<file path="config.mk">
export PLATFORM = asap7
export DESIGN_NAME = host_msix_ctrl
export DESIGN_NICKNAME = d
export VERILOG_FILES = /design/src/rtl/host_msix_pkg.sv /design/src/rtl/host_msix_rr_arb.sv /design/src/rtl/host_msix_ctrl.sv
export SDC_FILE = /design/constraint.sdc
export NUM_CORES = 2
export LEC_CHECK = 0
export BUFFER_PORTS_ARGS = -buffer_cell BUFx4_ASAP7_75t_R
export CAP_MARGIN = 15
export CORE_ASPECT_RATIO = 0.8
export CORE_MARGIN = 3
export CORE_UTILIZATION = 30
export CORNER = WC
export DETAILED_ROUTE_END_ITERATION = 6
export PLACE_DENSITY_LB_ADDON = 0.25
export SLEW_MARGIN = 0
export SYNTH_ARGS = -nofsm -noshare
export SYNTH_HDL_FRONTEND = slang
export SYNTH_SLANG_ARGS = --single-unit
export TNS_END_PERCENT = 20
</file>
<file path="constraint.sdc">
# times in ps, capacitances in fF
create_clock -name clk -period 1630 [get_ports clk]
set_clock_uncertainty 15 [all_clocks]
set_input_delay 326 -clock clk [delete_from_list [all_inputs] [get_ports clk]]
set_output_delay 326 -clock clk [all_outputs]
set_load 0.5 [all_outputs]
</file>
<file path="src/rtl/host_msix_pkg.sv">
// Shared types and constants for the MSI-X interrupt controller.
package host_msix_pkg;

  typedef logic [63:0] u64_t;
  typedef logic [31:0] u32_t;

  // Controller FSM states
  typedef enum logic [1:0] {
    StIdle = 2'd0,
    StArb  = 2'd1,
    StSend = 2'd2,
    StWait = 2'd3
  } msix_state_e;

  // One vector table entry: message address and message data
  typedef struct packed {
    u64_t addr;
    u32_t data;
  } msix_vec_entry_t;

  localparam logic [15:0] COALESCE_MAX = 16'hFFFF;

endpackage

</file>
<file path="src/rtl/host_msix_rr_arb.sv">
// Combinational round-robin arbiter: first eligible vector at or after rr_ptr, wrapping.
module host_msix_rr_arb
  import host_msix_pkg::*;
#(
  parameter int unsigned NUM_VEC = 8,
  localparam int unsigned IdxW = (NUM_VEC > 1) ? $clog2(NUM_VEC) : 1
) (
  input  logic [NUM_VEC-1:0] eligible,
  input  logic [IdxW-1:0]    rr_ptr,
  output logic [NUM_VEC-1:0] grant,
  output logic [IdxW-1:0]    grant_idx,
  output logic               any_valid
);

  // Scan NUM_VEC positions starting at rr_ptr; the first hit wins.
  always_comb begin
    int unsigned j;
    grant     = '0;
    grant_idx = '0;
    any_valid = 1'b0;
    j         = 0;
    for (int unsigned k = 0; k < NUM_VEC; k++) begin
      j = (32'(rr_ptr) + k) % NUM_VEC;
      if (!any_valid && eligible[j]) begin
        any_valid = 1'b1;
        grant[j]  = 1'b1;
        grant_idx = IdxW'(j);
      end
    end
  end

endmodule

</file>
<file path="src/rtl/host_msix_ctrl.sv">
// MSI-X controller: pending/mask tracking, vector table, round-robin delivery of one
// single-DW posted write per interrupt, completion wait with timeout.
module host_msix_ctrl
  import host_msix_pkg::*;
#(
  parameter int unsigned NUM_VEC     = 8,
  parameter int unsigned ADDR_W      = 64,
  parameter int unsigned DATA_W      = 32,
  parameter int unsigned TIMEOUT_CYC = 1024,
  localparam int unsigned IdxW = (NUM_VEC > 1) ? $clog2(NUM_VEC) : 1
) (
  input  logic               clk,
  input  logic               rst_n,
  input  logic               msix_enable,
  input  logic [NUM_VEC-1:0] intr_req,
  input  logic [NUM_VEC-1:0] vec_mask,
  input  logic               tbl_wr_en,
  input  logic [IdxW-1:0]    tbl_wr_idx,
  input  logic [ADDR_W-1:0]  tbl_wr_addr,
  input  logic [DATA_W-1:0]  tbl_wr_data,
  output logic               wr_valid,
  input  logic               wr_ready,
  output logic [ADDR_W-1:0]  wr_addr,
  output logic [DATA_W-1:0]  wr_data,
  input  logic               wr_done,
  output logic [NUM_VEC-1:0] pending,
  output logic               busy,
  output logic               intr_sent,
  output logic [15:0]        coalesce_cnt,
  output logic               timeout_err
);

  localparam int unsigned TimerW = $clog2(TIMEOUT_CYC + 1);

  msix_state_e        state_q, state_d;
  logic [NUM_VEC-1:0] pending_q, pending_d;
  logic [NUM_VEC-1:0] mask_q;
  logic [NUM_VEC-1:0] eligible;
  logic [NUM_VEC-1:0] clr;
  logic [NUM_VEC-1:0] grant_q;
  logic [IdxW-1:0]    rr_ptr_q;
  logic [ADDR_W-1:0]  wr_addr_q;
  logic [DATA_W-1:0]  wr_data_q;
  logic [15:0]        coalesce_q;
  logic [TimerW-1:0]  timer_q;
  logic               timeout_q;
  logic               coal_hit;
  logic               arb_load;
  logic               timeout_set;

  logic [NUM_VEC-1:0] arb_grant;
  logic [IdxW-1:0]    arb_idx;
  logic               arb_valid;

  msix_vec_entry_t    table_q [NUM_VEC];

  // Mask is registered, so an unmask becomes visible to arbitration one cycle later.
  assign eligible = pending_q & ~mask_q;
  assign clr      = (state_q == StSend && wr_ready) ? grant_q : '0;
  // A request landing on a vector being cleared this cycle simply re-arms it.
  assign coal_hit = |(intr_req & pending_q & ~clr);
  assign pending_d = (pending_q & ~clr) | intr_req;

  host_msix_rr_arb #(
    .NUM_VEC (NUM_VEC)
  ) u_rr_arb (
    .eligible  (eligible),
    .rr_ptr    (rr_ptr_q),
    .grant     (arb_grant),
    .grant_idx (arb_idx),
    .any_valid (arb_valid)
  );

  // Next-state logic for the delivery FSM.
  always_comb begin
    state_d     = state_q;
    arb_load    = 1'b0;
    timeout_set = 1'b0;
    unique case (state_q)
      StIdle: begin
        if (msix_enable && |eligible) state_d = StArb;
      end
      StArb: begin
        // Eligibility can vanish (mask) between IDLE and ARB; fall back to IDLE then.
        if (arb_valid) begin
          state_d  = StSend;
          arb_load = 1'b1;
        end else begin
          state_d = StIdle;
        end
      end
      StSend: begin
        if (wr_ready) state_d = StWait;
      end
      StWait: begin
        if (wr_done) begin
          state_d = StIdle;
        end else if (timer_q == TimerW'(TIMEOUT_CYC - 1)) begin
          state_d     = StIdle;
          timeout_set = 1'b1;
        end
      end
      default: state_d = StIdle;
    endcase
  end

  // Control state: FSM, pending, grant snapshot, RR pointer, counters.
  always_ff @(posedge clk or negedge rst_n) begin
    if (!rst_n) begin
      state_q    <= StIdle;
      pending_q  <= '0;
      mask_q     <= '0;
      grant_q    <= '0;
      rr_ptr_q   <= '0;
      wr_addr_q  <= '0;
      wr_data_q  <= '0;
      coalesce_q <= '0;
      timer_q    <= '0;
      timeout_q  <= 1'b0;
    end else begin
      state_q   <= state_d;
      pending_q <= pending_d;
      mask_q    <= vec_mask;
      timeout_q <= timeout_q | timeout_set;
      if (coal_hit && coalesce_q != COALESCE_MAX) coalesce_q <= coalesce_q + 16'd1;
      timer_q <= (state_q == StWait) ? timer_q + TimerW'(1) : '0;
      if (arb_load) begin
        grant_q   <= arb_grant;
        wr_addr_q <= ADDR_W'(table_q[arb_idx].addr);
        wr_data_q <= DATA_W'(table_q[arb_idx].data);
        if (32'(arb_idx) == NUM_VEC - 1) rr_ptr_q <= '0;
        else                             rr_ptr_q <= arb_idx + IdxW'(1);
      end
    end
  end

  // Vector table; the held wr_addr/wr_data are unaffected by later writes.
  always_ff @(posedge clk or negedge rst_n) begin
    if (!rst_n) begin
      for (int unsigned i = 0; i < NUM_VEC; i++) table_q[i] <= '0;
    end else if (tbl_wr_en && (32'(tbl_wr_idx) < NUM_VEC)) begin
      table_q[tbl_wr_idx].addr <= 64'(tbl_wr_addr);
      table_q[tbl_wr_idx].data <= 32'(tbl_wr_data);
    end
  end

  assign wr_valid     = (state_q == StSend);
  assign wr_addr      = wr_addr_q;
  assign wr_data      = wr_data_q;
  assign pending      = pending_q;
  assign busy         = (state_q != StIdle);
  assign intr_sent    = (state_q == StWait) && wr_done;
  assign coalesce_cnt = coalesce_q;
  assign timeout_err  = timeout_q;

endmodule

</file>
==> metrics.md <==
| Metric | Value |
|---|---|
| Initial Utilization | `between 30% and 40%` |
| Grt peak-use layer | `M2` |
| Slew headroom | `20.7%` |
| Crit path launch type | `flip-flop` |
| Worst slew pin tran | `between 200 and 300 ps` |
| M2 usage | `between 10% and 20%` |
| Top delay family on crit path | `simple AND/OR/NAND/NOR gates` |
| Chip Height | `between 40 and 50 um` |
| Largest net degree at the start of global routing | `86` |
| Layout area overhead | `13.8%` |
| Setup Buffers After CTS | `0` |
| Fin. max-slew vios | `0` |
| Max Clock Freq | `about 780 MHz` |
| Total negative slack | `0 ps` |
| Sequential share of the synthesized area | `approximately 53%` |
| CTS root buffer | `BUFx16f` |
| Hold_buf cts | `0` |
| Vias in the first global route | `38400` |
| Leak | `between 6 and 7 uW` |
| Detailed Route WL | `17200 um` |
| Post-Syn Area per Cell | `between 0.15 and 0.2 um2` |
| Tot Pwr | `2800 uW` |
| WL per Instance | `2.97 um` |
| ANT nets after route | `0` |
| Largest stage delay, worst path | `roughly 160 ps` |
| IO Pins | `between 200 and 250` |
| CP Buf/Inv Count | `2` |
| Count of non-filler cells in the finished layout | `5800` |
| Final period utilization | `roughly four fifths` |
| PostCTS Resize Cnt | `0` |
| Num CTS Buffers | `53` |
| Die width | `58.6 um` |
| Main flop type after synthesis | `DFFASRHQNx1` |
| PwrDens | `around 3700 mW/mm2` |
| # diodes | `0` |
| Max stage delay cell, worst path | `NAND2x2` |
| Hold WC Path Type | `flip-flop to flip-flop` |
| Max_cap viols | `0` |
| Core area | `0.00220 mm2` |
| Via density | `a little under 8` |
| GR Util M3 | `between 10 and 15%` |
| First-pass GRT wire length | `around 25000 um` |
| CP max FO | `54` |
| Fraction of layout cells with a size suffix above 1 | `12.1%` |
| Worst skew pair latency | `132 ps` |
| Core Rows | `155` |
| Crit path capture type | `flip-flop` |
| Clock Tree Buf Depth | `3` |
| Htree depth | `2` |
| Final GP Congestion | `approximately 0.55` |
| Status | `complete, no violations` |
| # nets final | `approximately 5400` |
| Layout Utilization | `between 30% and 40%` |
| Full die area | `0.00282 mm2` |
| Mapped Cells | `roughly 4300` |
| Critical Path, Cell by Cell | `BUFx2 -> NOR2x2 -> AND3x1 -> OR4x1 -> AND2x2 -> OR5x1 -> OR3x1 -> AO21x2 -> NAND2x2 -> BUFx5 -> AOI211x1 -> AO21x1 -> AO221x1` |
| Syn. warnings | `1` |
| Final Hold Vio Count | `0` |
| Iter 0 DRT Violations | `around 1200` |
| Critical path arrival | `1375 ps` |
| Critical Path RT | `about 1700 ps` |
| Min cycle time layout | `1274 ps` |
| Total Routing Usage GR | `between 7 and 8%` |
| # setup viols final | `0` |
| Worst Hold Slack | `78.8 ps` |
| CTS tree | `built` |
| Post-placement cell count | `around 5700` |
| GR M4 Demand/Resource | `roughly 2.0%` |
| I/O Buffers | `about 240` |
| Crit Path Class | `flip-flop to flip-flop` |
| VDD IR max | `around 0.0031 V` |
| DR vias | `45200` |
| RSZ-0062 raised after global routing | `false` |
| Synth unique cells | `between 40 and 50` |
| Grt total ovfl | `0` |
| Cell Area, Synth | `between 600 and 700 um2` |
| FFs w/ async S/R, synth | `100%` |
| Clock Pin Slew Worst Setup and Hold Paths | `around 21 ps` |
| DRC | `0` |
| DRT Pass-1 Iters | `4` |
| Sink Count | `between 900 and 1000` |
| Final HPWL DP | `about 10000 um` |
| #FFs+latches synth | `just over 900` |
-- layout make-up --
cell class,instances,area (um2)
fillers,10100,1440
flip-flops and latches,921,349
multi-input cells,2913,283
tie cells,921,40.3
repair buffers,338,35.0
clock buffers,79,27.0
well taps,467,13.6
inverters,142,6.23
clock inverters,19,2.58
-- synth_stat cells, types with 2 or more instances --
cell type,n,area (um2)
AOI22x1,4,0.583
OR2x2,19,1.66
NOR3x1,4,0.642
OR5x1,5,0.583
OA21x2,24,2.45
OR3x1,25,2.19
AND4x1,18,1.84
BUFx6f,3,0.437
INVx1,141,6.17
BUFx2,329,24.0
OAI21x1,11,1.28
AOI21x1,103,12.0
XOR2x2,3,0.481
AO32x1,8,0.933
OR4x1,13,1.33
BUFx3,21,1.84
NOR2x1,778,68.1
AO22x1,2,0.262
DFFASRHQNx1,921,349
AO21x1,887,77.6
NAND2x1,418,36.6
AO221x1,99,14.4
AND3x1,232,20.3
OA33x2,2,0.292
BUFx4f,3,0.350
AOI211x1,99,17.3
AND2x2,31,2.71
XNOR2x2,15,2.41
AO33x2,96,14.0
OA211x2,5,0.583
-- state kept, by name (all words and copies together) (netlist names) --
register / flops
table_q: 768
wr_data: 32
state_q: 2
timeout_err: 1
coalesce_cnt: 16
mask_q: 8
timer_q: 11
rr_ptr_q: 3
grant_q: 8
wr_addr: 64
pending: 8
-- per-stage QoR --
step | instance area, um2 | worst slack (ps)
finish | 757 | 356
global route | 757 | 320
CTS | 757 | 387
detailed placement | 727 | 390
global placement | 727 | 401
floorplan | 705 | 815
-- placed cells by master (no fill, tap or decap), types with 2 or more instances in the layout --
cell | synthesis | layout
BUFx24 | 0 | 49
AO21x2 | 0 | 2
BUFx2 | 329 | 30
XNOR2x2 | 15 | 15
BUFx10 | 0 | 10
NOR2x1 | 778 | 778
DFFASRHQNx1 | 921 | 921
INVx1 | 141 | 141
OA211x2 | 5 | 5
AO221x1 | 99 | 99
OR3x1 | 25 | 25
AOI22x1 | 4 | 4
BUFx4 | 0 | 243
BUFx16f | 0 | 5
AO33x2 | 96 | 96
BUFx8 | 0 | 8
AOI21x1 | 103 | 103
CKINVDCx5p33 | 0 | 2
TIEHIx1 | 1 | 921
BUFx3 | 21 | 19
OA21x2 | 24 | 24
BUFx6f | 3 | 20
NOR3x1 | 4 | 4
AND4x1 | 18 | 18
INVx4 | 0 | 5
OR5x1 | 5 | 5
INVx3 | 0 | 8
XOR2x2 | 3 | 3
AND2x2 | 31 | 31
OR4x1 | 13 | 13
NAND2x1 | 418 | 418
AO22x1 | 2 | 2
AO32x1 | 8 | 8
OR2x2 | 19 | 19
AND3x1 | 232 | 232
OA33x2 | 2 | 2
BUFx5 | 0 | 32
OAI21x1 | 11 | 11
AO21x1 | 887 | 885
AOI211x1 | 99 | 99
-- worst paths after layout --
| kind | to | depth (start not counted) | slack, ps | start |
|---|---|---|---|---|
| max in group asynchronous | table_q[625] | 3 | 1024 | rst_n |
| min in group asynchronous | coalesce_cnt[9] | 1 | 181 | rst_n |
| max reg2reg | wr_addr[11] | 13 | 356 | rr_ptr_q[0] |
| min | grant_q[1] | 1 | 79 | grant_q[1] |
| min reg2reg | grant_q[1] | 1 | 79 | grant_q[1] |
| max | wr_addr[11] | 13 | 356 | rr_ptr_q[0] |
-- per-layer routing --
metal | wire (um) | share of wire [%]
M3 | 7590 | 44
M2 | 7400 | 43
M4 | 1650 | 9.6
M7 | 0 | 0
M5 | 563 | 3.3
M6 | 0 | 0
-- power breakdown --
group          switching [uW]  total [uW]  internal, uW
combinational             888        1580           687
clock                     194         489           295
sequential               91.7         732           638
-- cell families (layout without fill, tap and decap cells) --
logic type | after synthesis | after routing | share of synthesized area [%]
xor gates and xnor gates | 18 | 18 | 0.434
buffers and inverters | 498 | 578 | 4.94
other | 1 | 921 | 0.00658
AOI/OAI and AO/OA | 1345 | 1345 | 21.5
DFF | 921 | 921 | 52.5
and+or+nand+nor | 1550 | 1550 | 20.6
Note: power is estimated with default switching activity, not from simulation.
